<file path="src/rtl/seq_cond_pkg.sv">
// Shared types and defaults for the bit conditioner: FSM encoding and timing constants.
package seq_cond_pkg;

    typedef enum logic [1:0] {
        IDLE         = 2'd0,
        CAPTURE      = 2'd1,
        WAIT_RELEASE = 2'd2
    } state_t;

    // 20 ms at 12 MHz, and the legacy clock-divider step period
    localparam int unsigned DEBOUNCE_CYCLES_DEF = 240000;
    localparam int unsigned TICK_DIV_DEF        = 20000000;
    localparam int unsigned CNT_W_DEF           = 8;

    function automatic int unsigned cnt_width(input int unsigned n);
        return (n > 1) ? $clog2(n) : 1;
    endfunction

endpackage

</file>
<file path="src/rtl/debounce_filter.sv">
// Two-flop synchroniser followed by a hold-time debouncer for one raw asynchronous input.
module debounce_filter
    import seq_cond_pkg::*;
#(
    parameter int unsigned DEBOUNCE_CYCLES = DEBOUNCE_CYCLES_DEF
) (
    input  logic clk,
    input  logic rst_n,
    input  logic i_raw,
    output logic o_level
);

    localparam int unsigned     DB_W    = cnt_width(DEBOUNCE_CYCLES);
    localparam logic [DB_W-1:0] DB_LAST = DB_W'(DEBOUNCE_CYCLES - 1);

    logic            r_sync1;
    logic            r_sync2;
    logic            r_level;
    logic [DB_W-1:0] r_cnt;

    // Level flips only after the synchronised input has disagreed for DEBOUNCE_CYCLES edges
    always_ff @(posedge clk) begin
        if (!rst_n) begin
            r_sync1 <= 1'b0;
            r_sync2 <= 1'b0;
            r_level <= 1'b0;
            r_cnt   <= '0;
        end else begin
            r_sync1 <= i_raw;
            r_sync2 <= r_sync1;
            if (r_sync2 == r_level) begin
                r_cnt <= '0;
            end else if (r_cnt == DB_LAST) begin
                r_level <= r_sync2;
                r_cnt   <= '0;
            end else begin
                r_cnt <= r_cnt + DB_W'(1);
            end
        end
    end

    assign o_level = r_level;

endmodule

</file>
<file path="src/rtl/seq_bit_conditioner.sv">
// Turns a raw bit switch plus step button (or an auto tick) into one clean serial bit
// with a single-cycle valid strobe for the downstream sequence detector.
module seq_bit_conditioner
    import seq_cond_pkg::*;
#(
    parameter int unsigned DEBOUNCE_CYCLES = DEBOUNCE_CYCLES_DEF,
    parameter int unsigned TICK_DIV        = TICK_DIV_DEF,
    parameter int unsigned CNT_W           = CNT_W_DEF
) (
    input  logic             clk,
    input  logic             rst_n,
    input  logic             sw_in,
    input  logic             btn_in,
    input  logic             auto_en,
    output logic             x,
    output logic             x_valid,
    output logic [CNT_W-1:0] bit_count,
    output logic             busy
);

    localparam int unsigned     TK_W    = cnt_width(TICK_DIV);
    localparam logic [TK_W-1:0] TK_LAST = TK_W'(TICK_DIV - 1);

    logic             w_sw_level;
    logic             w_btn_level;
    logic             w_tick;
    logic             w_capture;
    state_t           w_state_next;

    logic             r_btn_prev;
    logic             r_btn_rise;
    logic [TK_W-1:0]  r_tick_cnt;
    state_t           r_state;
    logic             r_x;
    logic             r_x_valid;
    logic [CNT_W-1:0] r_bit_count;
    logic             r_busy;

    debounce_filter #(.DEBOUNCE_CYCLES(DEBOUNCE_CYCLES)) u_sw_filter (
        .clk     (clk),
        .rst_n   (rst_n),
        .i_raw   (sw_in),
        .o_level (w_sw_level)
    );

    debounce_filter #(.DEBOUNCE_CYCLES(DEBOUNCE_CYCLES)) u_btn_filter (
        .clk     (clk),
        .rst_n   (rst_n),
        .i_raw   (btn_in),
        .o_level (w_btn_level)
    );

    // Free-running tick only while auto mode is on; dropping auto_en rewinds it
    always_ff @(posedge clk) begin
        if (!rst_n || !auto_en) begin
            r_tick_cnt <= '0;
        end else if (r_tick_cnt == TK_LAST) begin
            r_tick_cnt <= '0;
        end else begin
            r_tick_cnt <= r_tick_cnt + TK_W'(1);
        end
    end

    assign w_tick = auto_en && (r_tick_cnt == TK_LAST);

    // Registered rising edge of the debounced button
    always_ff @(posedge clk) begin
        if (!rst_n) begin
            r_btn_prev <= 1'b0;
            r_btn_rise <= 1'b0;
        end else begin
            r_btn_prev <= w_btn_level;
            r_btn_rise <= w_btn_level && !r_btn_prev;
        end
    end

    // Events seen outside IDLE are simply dropped
    always_comb begin
        w_state_next = r_state;
        w_capture    = 1'b0;
        case (r_state)
            IDLE: begin
                if (r_btn_rise || w_tick) begin
                    w_state_next = CAPTURE;
                    w_capture    = 1'b1;
                end
            end
            CAPTURE: begin
                w_state_next = w_btn_level ? WAIT_RELEASE : IDLE;
            end
            WAIT_RELEASE: begin
                if (!w_btn_level) begin
                    w_state_next = IDLE;
                end
            end
            default: begin
                w_state_next = IDLE;
            end
        endcase
    end

    always_ff @(posedge clk) begin
        if (!rst_n) begin
            r_state     <= IDLE;
            r_x         <= 1'b0;
            r_x_valid   <= 1'b0;
            r_bit_count <= '0;
            r_busy      <= 1'b0;
        end else begin
            r_state   <= w_state_next;
            r_x_valid <= w_capture;
            r_busy    <= (w_state_next != IDLE);
            if (w_capture) begin
                r_x         <= w_sw_level;
                r_bit_count <= r_bit_count + CNT_W'(1);
            end
        end
    end

    assign x         = r_x;
    assign x_valid   = r_x_valid;
    assign bit_count = r_bit_count;
    assign busy      = r_busy;

endmodule

</file>
<file path="config.mk">
export PLATFORM = asap7
export DESIGN_NAME = seq_bit_conditioner
export DESIGN_NICKNAME = d
export VERILOG_FILES = /design/src/rtl/seq_cond_pkg.sv /design/src/rtl/debounce_filter.sv /design/src/rtl/seq_bit_conditioner.sv
export SDC_FILE = /design/constraint.sdc
export NUM_CORES = 1
export LEC_CHECK = 0
export ABC_AREA = 1
export BUFFER_PORTS_ARGS = -buffer_cell BUFx2_ASAP7_75t_R
export CAP_MARGIN = 20
export CORE_MARGIN = 1
export CORE_UTILIZATION = 25
export CORNER = TC
export DETAILED_ROUTE_END_ITERATION = 8
export PLACE_DENSITY = 0.51
export SYNTH_ARGS = -nofsm -noshare
export SYNTH_HDL_FRONTEND = slang
export SYNTH_SLANG_ARGS = --single-unit
</file>
<file path="constraint.sdc">
# times in ps, capacitances in fF
create_clock -name clk -period 431 [get_ports clk]
set_input_delay 43.1 -clock clk [delete_from_list [all_inputs] [get_ports clk]]
set_output_delay 43.1 -clock clk [all_outputs]
set_load 3 [all_outputs]
</file>
---- Word-level counts from Yosys, hierarchy flattened ----
Cells that the tools add are included.
word-level totals
  register bits ........................... 82
  bits of input ports ..................... 5
  output and inout bits ................... 11
  word-level logic and storage cells ...... 50
cells by class
  $add $sub $neg .......................... 4
  equal/unequal tests ..................... 7
  multiplexer cells ....................... 6
  bitwise operators ....................... 3
  reduce and logical (&&, ||, !) cells .... 14
operators by type and width
  cell                   count
  $add 18x1->18 const B  2
  $eq 18x18->1 const B   2
  $add 25x1->25 const B  1
  $eq 25x25->1 const B   1
  $add 8x1->8 const B    1
  $mux 2                 3
  $pmux 2 s3             1
  $reduce_or 3->1        2
  $reduce_and 2->1       2
  $logic_not 1->1        3
  $not 1->1              3
  $eq 1x1->1             2
  $eq 2x1->1 const B     1
  $eq 2x2->1 const B     1
  $logic_and 1x1->1      2
  $logic_not 2->1        1
  $logic_or 1x1->1       2
  $mux 1                 2
  $reduce_bool 2->1      1
  $reduce_or 2->1        1

---- Logic depth before layout (Yosys ltp) ----
Gate-level depths: netlist of the first run.
  depth after elaboration ................. 6
  depth in mapped cells ................... 10

---- By module ----
A second synthesis of the first run with hierarchy kept.
unflattened totals
  cell total of the unflattened synthesis .. 531
  area total of the unflattened synthesis .. 67.214 um2
by module, submodules not included
  module               instances  cells each  area each (um2)  seq. area each (um2)
  debounce_filter      2          141         18.094           6.124
  seq_bit_conditioner  1          249         31.026           11.372

---- Worst setup path before layout of the first run ----
No wires, ideal clock.
  path kind ............................... register to register
  start ................................... register r_tick_cnt[0]
  end ..................................... register r_tick_cnt[18]
  data arrival time ....................... 245.8 ps
  required time ........................... 410.9 ps
  setup slack ............................. 165.1 ps
  cell stages (with the launch flop) ...... 10
  cell sequence ........................... DFFHQNx1 NOR2x2 NAND2x2 NOR2x2 AND3x1 BUFx6f NAND2x2 INVx4 NAND2x1 AND3x2
on the way
  longest elaborated chain between the ends .. 2
  elaborated cells on any way between the ends .. 3
RTL lines
  element                                                                line                       text
  from (decl)                                                            seq_bit_conditioner.sv:32  logic [TK_W-1:0] r_tick_cnt;
  from (signal assigned)                                                 seq_bit_conditioner.sv:60  r_tick_cnt <= r_tick_cnt + TK_W'(1);
  parallel branches: the longest is 2 deep, another holds $add 25x1->25  --
Parallel ways; which one is timed is not known.
A chain may end at the register's enable or synchronous reset.

---- Final worst setup path of the first run ----
  start ................................... register u_sw_filter.r_cnt[0]
  end ..................................... register u_sw_filter.r_cnt[17]
on the way
  longest elaborated chain between the ends .. 2
  elaborated cells on any way between the ends .. 3
RTL lines
  element                                                                line                   text
  from (decl)                                                            debounce_filter.sv:19  logic [DB_W-1:0] r_cnt;
  from (signal assigned)                                                 debounce_filter.sv:37  r_cnt <= r_cnt + DB_W'(1);
  parallel branches: the longest is 2 deep, another holds $add 18x1->18  --
Parallel ways; which one is timed is not known.

==> metrics.md, run 1 <==
| Metric | Value |
|---|---|
| Status | `completed` |
| I/O pins | `16` |
| TNS Setup | `0 ps` |
| All-Layer GR Usage | `3.77%` |
| CTS sink count | `81` |
| Die Wd | `17.7 um` |
| DP Wirelength | `668 um` |
| H-tree levels | `3` |
| Crit-path max cell delay | `72 ps` |
| WS Path Type | `register to register` |
| CP startpoint kind | `register` |
| Post-synth net total | `488` |
| # fillers | `1079` |
| RePlAce Congestion | `0.521` |
| Post-Syn Area | `61.4 sq um` |
| Crit path from | `u_sw_filter.r_cnt[0]` |
| CP Max Fanout | `15` |
| Final setup violating endpoints | `0` |
| Hold Vio Cnt, Final | `0` |
| Ys async rst share | `0%` |
| Synth top area share | `38.5%` |
| Synth area leader | `DFFHQNx1` |
| Power Density | `5840 nW/um^2` |
| Worst-path clk slew | `27 ps` |
| Yosys cell types | `32` |
| Worst-margin pin slew | `145 ps` |
| Skew-Pair Late Insertion Delay | `65 ps` |
| Peak supply drop | `3.72 mV` |
| Highest-delay cell along the critical path | `AOI21x1` |
| Sequential-to-total area share from yosys stat | `38.5%` |
| Die Area | `312 sq um` |
| Req. time, crit path | `482 ps` |
| Post-CTS setup buffers | `0` |
| Total power | `0.392 mW` |
| Fin crit period | `316 ps` |
| First-pass GRT wire length | `1570 um` |
| P&R area growth vs syn | `9.26%` |
| Final non-filler cell total | `622` |
| Synth Warn # | `1` |
| Synth Instances | `483` |
| Crit path DAT | `367 ps` |
| Antenna cell count | `0` |
| DRT Pass-1 Iters | `3` |
| CTS tree | `done` |
| Final ANT Viol Nets | `0` |
| Clock root cell | `BUFx4` |
| Residual DRC | `0` |
| Largest net degree at the start of global routing | `24` |
| Post-synthesis register bit count | `81` |
| Main flop type after synthesis | `DFFHQNx1` |
| Clock tree buffer depth | `2` |
| Min-delay src | `sw_in` |
| Top post-synthesis cells by area | `DFFHQNx1 (38%), NAND2x1 (10%), NOR2x1 (6.0%)` |
| DRT Wirelength | `906 um` |
| # rows | `57` |
| Initial DRC Count | `63` |
| Hold crit path type | `primary input to register` |
| Post_cts resized | `0` |
| Clk_skew | `4.79 ps` |
| Gr ovfl total | `0` |
| Via density | `5.68` |
| Share of layout cells above drive strength 1 | `24.6%` |
| Cell Chain, Critical Path | `INVx2 -> NAND2x2 -> OR4x1 -> INVx3 -> AOI21x1 -> INVx2 -> AOI21x1` |
| F_max | `3.17 GHz` |
| Initial cell density of the core | `25.6%` |
| LEAKAGE | `58.1 nW` |
| Most frequent cells in the layout | `DFFHQNx1 (81), NAND2x1 (72), INVx1 (71)` |
| Wire per inst | `1.46 um` |
| RSZ-0062 raised after global routing | `false` |
| Critical R2R Launch | `u_sw_filter.r_cnt[0]` |
| Core outline area | `240 sq um` |
| Placed instance count | `604` |
| TritonCTS buffer count | `9` |
| Vias in the first global route | `3485` |
| Worst Setup End Kind | `register` |
| Maxcap violations | `0` |
| Max-slew headroom | `54.7%` |
| Final nets | `508` |
| Fin crit share | `73.3%` |
| # hold bufs at CTS | `2` |
| Via Count | `3536` |
| Commonest non-fill, non-tap cell in the layout | `DFFHQNx1` |
| Fin util | `27.9%` |
| Slew Limit Fails | `0` |
| Chip height | `17.7 um` |
| Mean post-synth cell area | `0.127 sq um` |
| # port buffers | `15` |
## synth_stat cells, types with 4 or more instances
library cell and count:
AND2x2 36, AND3x1 38, AND3x4 6, AND4x1 6
AO21x1 11, AOI21x1 18, BUFx6f 4, DFFHQNx1 81
INVx1 71, NAND2x1 72, NAND2x2 5, NAND3x1 12
NOR2x1 42, NOR2x2 7, OA21x2 4, OAI21x1 20
OR3x1 7, XNOR2x2 4, XOR2x2 15
## sequential cells by signal, indices dropped and copies added (netlist names)
signal,cells
r_state,2
u_sw_filter.o_level,1
busy,1
r_tick_cnt,25
bit_count,8
u_sw_filter.r_cnt,18
u_sw_filter.r_sync1,1
u_btn_filter.o_level,1
r_btn_prev,1
u_btn_filter.r_cnt,18
u_btn_filter.r_sync2,1
x,1
r_btn_rise,1
u_sw_filter.r_sync2,1
u_btn_filter.r_sync1,1
## kinds of logic (layout without fill, tap and decap cells)
logic type             count (synthesis)  in the layout  synth area share (%)
flip-flops                            81             81                  38.5
AND/OR/NAND/NOR                      245            245                  39.9
buffers and inverters                 85            110                  7.19
XOR/XNOR                              19             19                  4.96
AO/OA/AOI/OAI                         53             53                  9.45
## metrics by stage
step | setup slack (ps) | hold slack [ps] | instance area, sq um
after floorplan | 165 | 48.9 | 61.4
after global placement | 118 | 50.0 | 65.0
after detailed placement | 113 | 50.1 | 65.0
after CTS | 112 | 7.10 | 67.1
after global routing | 98.5 | 4.18 | 67.1
final | 115 | 11.2 | 67.1
## critical path: cells and delay by family, from the launching register on
family	cells	cell delay, ps
compound gates	2	90
simple gates	2	74
buf+inv	3	68
flops	1	66
## per-layer routing
layer	routed length [um]	track usage, %
M6	0	0
M3	436	7.38
M5	19	1.34
M4	37	1.35
M7	0	0
M2	411	8.32
## cell type report
type	instances	area, sq um	share of cell area (%)
inverter	76	3.44	5.13
timing repair buffer	18	1.33	1.98
tap	114	3.32	4.95
sequential	81	23.6	35.2
clock buffer	12	1.63	2.43
multi-input combinational	317	33.4	49.8
clock inverter	4	0.379	0.565
## power breakdown
part           internal, mW  switching [mW]  leakage (nW)  total, mW
Clock                0.0779          0.0834          2.63      0.161
Combinational       0.00291         0.00563          37.8    0.00858
Sequential            0.222        0.000798          17.7      0.222
Total                 0.302          0.0898          58.1      0.392
## worst paths after layout
kind | to | slack [ps] | cells past startpoint
worst min register to register | u_btn_filter.r_sync2 | 49 | 1
worst max-delay path | u_sw_filter.r_cnt[17] | 115 | 7
worst min-delay path | u_sw_filter.r_sync1 | 11 | 3
worst max register to register | u_sw_filter.r_cnt[17] | 115 | 7
Power figures use the tool's default switching activity.
==> run 2, diff against run 1 <==
PLACE_DENSITY = 0.53   (was 0.51)
clock period = 290 ps   (was 431 ps; I/O delays follow)
==> run 2 against run 1 <==
Effect of this change: non-clock buffer count rose by 26; total power rose by 41%; setup slack got worse by 98 ps; register-to-register slack got worse by 98 ps; first-iteration DRC count fell by 32%.
==> metrics.md, run 2 (synthesized netlist as in run 1, its figures left out) <==
| Metric | Value |
|---|---|
| Final nets | `534` |
| Psw | `0.133 mW` |
| CTS sink count | `81` |
| Commonest non-fill, non-tap cell in the layout | `DFFHQNx1` |
| Hold crit path type | `primary input to register` |
| Worst r2r dst | `r_tick_cnt[18]` |
| Worst-path clk slew | `25 ps` |
| Max-slew headroom | `70.2%` |
| TritonCTS buffer count | `9` |
| Initial DRC Count | `43` |
| Residual DRC | `0` |
| Final ANT Viol Nets | `0` |
| P&R area growth vs syn | `12.5%` |
| Vias in the first global route | `3629` |
| Via Count | `3622` |
| I/O pins | `16` |
| Clk_skew | `4.82 ps` |
| Crit path from | `r_tick_cnt[1]` |
| Clock tree buffer depth | `2` |
| First-pass GRT wire length | `1590 um` |
| Antenna cell count | `0` |
| Maxcap violations | `0` |
| Final setup violating endpoints | `0` |
| Placed instance count | `625` |
| Wire per inst | `1.41 um` |
| Hold Path Depth | `4` |
| Final non-filler cell total | `648` |
| Via density | `5.59` |
| DP Wirelength | `709 um` |
| Comb pwr share | `2.9%` |
| # fillers | `1066` |
| R2R cell count | `8` |
| Most frequent cells in the layout | `DFFHQNx1 (81), NAND2x1 (72), INVx1 (71)` |
| DRT Wirelength | `913 um` |
| Min-delay src | `rst_n` |
| Skew-Pair Late Insertion Delay | `66 ps` |
| Crit path DAT | `326 ps` |
| Clock root cell | `BUFx4` |
| Power Density | `7990 nW/um^2` |
| # rows | `57` |
| Slew Limit Fails | `0` |
| Gr ovfl total | `0` |
| RSZ-0062 raised after global routing | `false` |
| H-tree levels | `3` |
| Pint | `0.419 mW` |
| TNS Setup | `0 ps` |
| Share of layout cells above drive strength 1 | `28.3%` |
| Die Wd | `17.7 um` |
| Die Area | `312 sq um` |
| Worst-margin pin slew | `95.3 ps` |
| Clock power frac | `37.3%` |
| F_max | `3.67 GHz` |
| Req. time, crit path | `344 ps` |
| Fin crit period | `272 ps` |
| DRT Pass-1 Iters | `3` |
| WS Path Type | `register to register` |
| Largest net degree at the start of global routing | `17` |
| Peak supply drop | `2.50 mV` |
| Status | `completed` |
| CTS tree | `done` |
| LEAKAGE | `62.2 nW` |
| Hold Path End | `u_btn_filter.o_level` |
| Largest Register | `r_tick_cnt` |
| CP Max Fanout | `7` |
| Chip height | `17.7 um` |
| R2r setup slk | `18 ps` |
| Max reg flops | `25` |
| All-Layer GR Usage | `3.81%` |
| Sequential share of power | `59.8%` |
| # port buffers | `15` |
| CP startpoint kind | `register` |
| RePlAce Congestion | `0.531` |
| Core outline area | `240 sq um` |
| Fin crit share | `93.9%` |
| Net Sw Frac | `24.1%` |
| Largest registers | `r_tick_cnt x25, u_btn_filter.r_cnt x18, u_sw_filter.r_cnt x18` |
| Critical R2R Launch | `r_tick_cnt[1]` |
| Initial cell density of the core | `25.6%` |
| Post-CTS setup buffers | `0` |
| Hold Vio Cnt, Final | `0` |
| Worst Setup End Kind | `register` |
[run 2: worst max-delay path by stage]
stage / endpoint / depth (start not counted)
CTS: r_tick_cnt[18] / 8
floorplan: r_tick_cnt[18] / 9
detailed placement: r_tick_cnt[18] / 8
finish: r_tick_cnt[18] / 8
global placement: r_tick_cnt[18] / 8
global route: r_tick_cnt[18] / 8
[run 2: worst max-delay path, cell delays in order, from the launching register on]
cell      delay, ps
DFFHQNx1         67
NOR2x2           22
NAND2x2          19
NOR2x2           19
AND3x1           37
NAND2x2          37
INVx4            15
NAND2x1          13
AND3x2           29
[run 2: power groups by stage]
stage | combinational, mW | clock [mW] | sequential, mW
floorplan | 0.0111 | 0 | 0.345
global placement | 0.0145 | 0 | 0.345
detailed placement | 0.0146 | 0 | 0.345
CTS | 0.0162 | 0.212 | 0.330
global route | 0.0170 | 0.222 | 0.330
finish | 0.0160 | 0.206 | 0.331
[run 2: area by class of cell]
class	instances	area, sq um	share of cell area, %
multi-input cells	317	33.4	48.3
inverters	76	3.44	4.98
repair buffers	44	3.65	5.28
flip-flops and latches	81	23.6	34.2
clock inverters	5	0.467	0.675
well taps	114	3.32	4.81
clock buffers	11	1.20	1.73
[run 2: timing repair]
action | 4_1_cts | 5_1_grt
endpoints found under the hold margin | 5 | 0
gates resized for setup | 0 | 0
endpoints found under the setup margin | 0 | 0
hold buffers | 7 | 0
[run 2: per-stage QoR]
stage	util [%]	instance area (sq um)	worst slack (ps)	power [mW]	hold slack (ps)
2_1_floorplan	-	61.4	24.1	0.356	35.0
3_3_place_gp	27.9	66.9	20.3	0.359	52.4
3_5_place_dp	27.9	66.9	15.2	0.360	52.4
4_1_cts	28.8	69.1	16.5	0.558	10.6
5_1_grt	28.8	69.1	4.95	0.569	11.0
6_report	28.8	69.1	17.6	0.552	13.0
[run 2: per-layer routing]
metal  part of all wire (%)  wire length [um]  track usage, %
M2                       45               412            8.30
M3                       49               447            7.59
M4                      3.9                36            1.62
M5                      1.8                16            1.09
M6                        0                 0               0
M7                        0                 0               0
==> run 3, diff against run 2 <==
clock period = 220 ps   (was 290 ps; I/O delays follow)
==> run 3 against run 2 <==
Effect of this change: the flow now finishes with violations (setup timing); setup slack got worse by 52 ps; flip-flop and latch count unchanged; combinational power increased by 56%; routed wire length increased by 11%; first-iteration DRC count increased by 30%; die area unchanged; critical path depth increased by 1; final cell count increased by 15%; critical path type unchanged; hold slack got worse by 5.8 ps; cell area increased by 18%; sequential share of layout area decreased by 5.2 points; largest cell class unchanged.
==> metrics.md, run 3 (synthesized netlist as in run 1, its figures left out) <==
| Metric | Value |
|---|---|
| Critical R2R Launch | `r_tick_cnt[0]` |
| RePlAce Congestion | `0.533` |
| Final non-filler cell total | `748` |
| Fin crit share | `116%` |
| CTS tree | `done` |
| Slew Limit Fails | `0` |
| Largest Register | `r_tick_cnt` |
| Highest-delay cell along the critical path | `DFFHQNx1` |
| Worst Setup End Kind | `register` |
| Cell Chain, Critical Path | `NOR2x2 -> NAND2x2 -> NOR2x2 -> BUFx6f -> NAND2x2 -> NOR2x2 -> NOR3x2 -> BUFx6f -> AND3x2` |
| Final WS setup | `-34.6 ps` |
| Hold crit path type | `primary input to register` |
| CP startpoint kind | `register` |
| Clock root cell | `BUFx4` |
| R2r setup slk | `-35 ps` |
| DP Wirelength | `779 um` |
| Crit-path max cell delay | `65 ps` |
| Clock tree buffer depth | `2` |
| H-tree levels | `3` |
| Share of layout cells above drive strength 1 | `43.1%` |
| Failing checks | `setup timing` |
| Total power | `0.811 mW` |
| # rows | `57` |
| Die Wd | `17.7 um` |
| LEAKAGE | `90.2 nW` |
| RSZ-0062 raised after global routing | `true` |
| Crit-path leading delay family | `simple AND/OR/NAND/NOR gates` |
| Initial cell density of the core | `25.6%` |
| I/O pins | `16` |
| Final setup violating endpoints | `72` |
| Hold Vio Cnt, Final | `0` |
| Placed instance count | `710` |
| Req. time, crit path | `273 ps` |
| Max-slew headroom | `83.9%` |
| F_max | `3.93 GHz` |
| Clk_skew | `4.46 ps` |
| DRT Pass-1 Iters | `2` |
| Gr ovfl total | `0` |
| CTS sink count | `81` |
| Largest registers | `r_tick_cnt x25, u_btn_filter.r_cnt x18, u_sw_filter.r_cnt x18` |
| Buf/Inv on CP | `2` |
| Skew-Pair Late Insertion Delay | `66 ps` |
| Commonest non-fill, non-tap cell in the layout | `BUFx3` |
| Peak supply drop | `3.65 mV` |
| CP dominant cell by count | `NOR2x2` |
| First-pass GRT wire length | `1780 um` |
| All-Layer GR Usage | `4.20%` |
| Crit path from | `r_tick_cnt[0]` |
| P&R area growth vs syn | `32.5%` |
| Largest net degree at the start of global routing | `14` |
| Sequential cell area | `23.6 sq um` |
| # port buffers | `15` |
| Die Area | `312 sq um` |
| Min-delay src | `rst_n` |
| DRT Wirelength | `1010 um` |
| Area of the multi-input gates | `35.0 sq um` |
| Worst-margin pin slew | `51.7 ps` |
| TritonCTS buffer count | `9` |
| Power Density | `9970 nW/um^2` |
| Status | `complete, but fails checks` |
| Crit path DAT | `308 ps` |
| Chip height | `17.7 um` |
| Initial DRC Count | `56` |
| Worst-path clk slew | `26 ps` |
| Core outline area | `240 sq um` |
| Vias in the first global route | `4177` |
| Wire per inst | `1.35 um` |
| Antenna cell count | `0` |
| Fin crit period | `255 ps` |
| Via density | `5.43` |
| Residual DRC | `0` |
| Max reg flops | `25` |
| Final nets | `635` |
| Via Count | `4061` |
| WS Path Type | `register to register` |
| CP Max Fanout | `8` |
| # fillers | `1083` |
| Most frequent cells in the layout | `BUFx3 (106), DFFHQNx1 (81), INVx1 (66)` |
| Final ANT Viol Nets | `0` |
| Maxcap violations | `0` |
[run 3: cell types whose count changed in the layout (fill, tap and decap cells not counted), moves of 2 or more]
cell / change
BUFx3: +86
BUFx6f: +17
NAND2x1: -14
NAND2x2: +14
AND2x2: -9
AND2x4: +9
INVx1: -5
BUFx2: -3
BUFx24: +2
INVx2: +2
INVx4: +2
[run 3: repair_timing]
| action | 4_1_cts | 5_1_grt |
|---|---|---|
| hold buffers | 7 | 0 |
| endpoints found under the hold margin | 7 | 0 |
| setup buffers | 9 | 7 |
| cloned | 2 | 0 |
| pin swaps | 38 | 22 |
| gates resized for setup | 20 | 18 |
| setup endpoints to repair | 73 | 76 |
[run 3: worst paths after layout]
| kind | endpoint | depth (start not counted) |
|---|---|---|
| max | r_tick_cnt[18] | 9 |
| min | bit_count[0] | 4 |
| min reg2reg | u_sw_filter.r_sync2 | 1 |
| max reg2reg | r_tick_cnt[18] | 9 |
[run 3: through the flow]
| stage | hold slack, ps | util, % | setup TNS (ps) | area, sq um | setup slack, ps |
|---|---|---|---|---|---|
| final | 7.20 | 33.9 | -1476 | 81.4 | -34.6 |
| after floorplan | 28.0 | - | -1864 | 62.4 | -43.7 |
| after detailed placement | 44.9 | 31.6 | -1705 | 75.8 | -41.8 |
| after global routing | 4.74 | 33.9 | -2199 | 81.4 | -45.9 |
| after CTS | 3.96 | 33.4 | -1650 | 80.2 | -35.8 |
| after global placement | 45.2 | 31.6 | -1614 | 75.8 | -37.9 |
[run 3: per-layer routing]
metal	wire (um)	GRT usage, %	vias up	share of wire (%)
M7	0	0	-	0
M6	0	0	0	0
M2	429	9.05	2166	43
M5	10	0.661	0	0.99
M3	528	8.89	75	52
M4	40	1.71	20	4.0
M1	-	-	1800	-
[run 3: power by group]
part	internal, mW	switching, mW
clock	0.195	0.156
sequential	0.434	0.00133
combinational	0.0113	0.0136
[run 3: cell type report]
| class | count | share of cell area (%) |
|---|---|---|
| Clock buffer | 13 | 2.60 |
| Clock inverter | 2 | 0.179 |
| Inverter | 76 | 4.50 |
| Multi-Input combinational cell | 317 | 43.0 |
| Sequential cell | 81 | 29.0 |
| Tap cell | 114 | 4.09 |
| Timing Repair Buffer | 145 | 16.6 |
[run 3: tightest hold or removal path: stages]
cell and delay (ps):
BUFx2 15, BUFx2 28, OAI21x1 12, AOI21x1 8
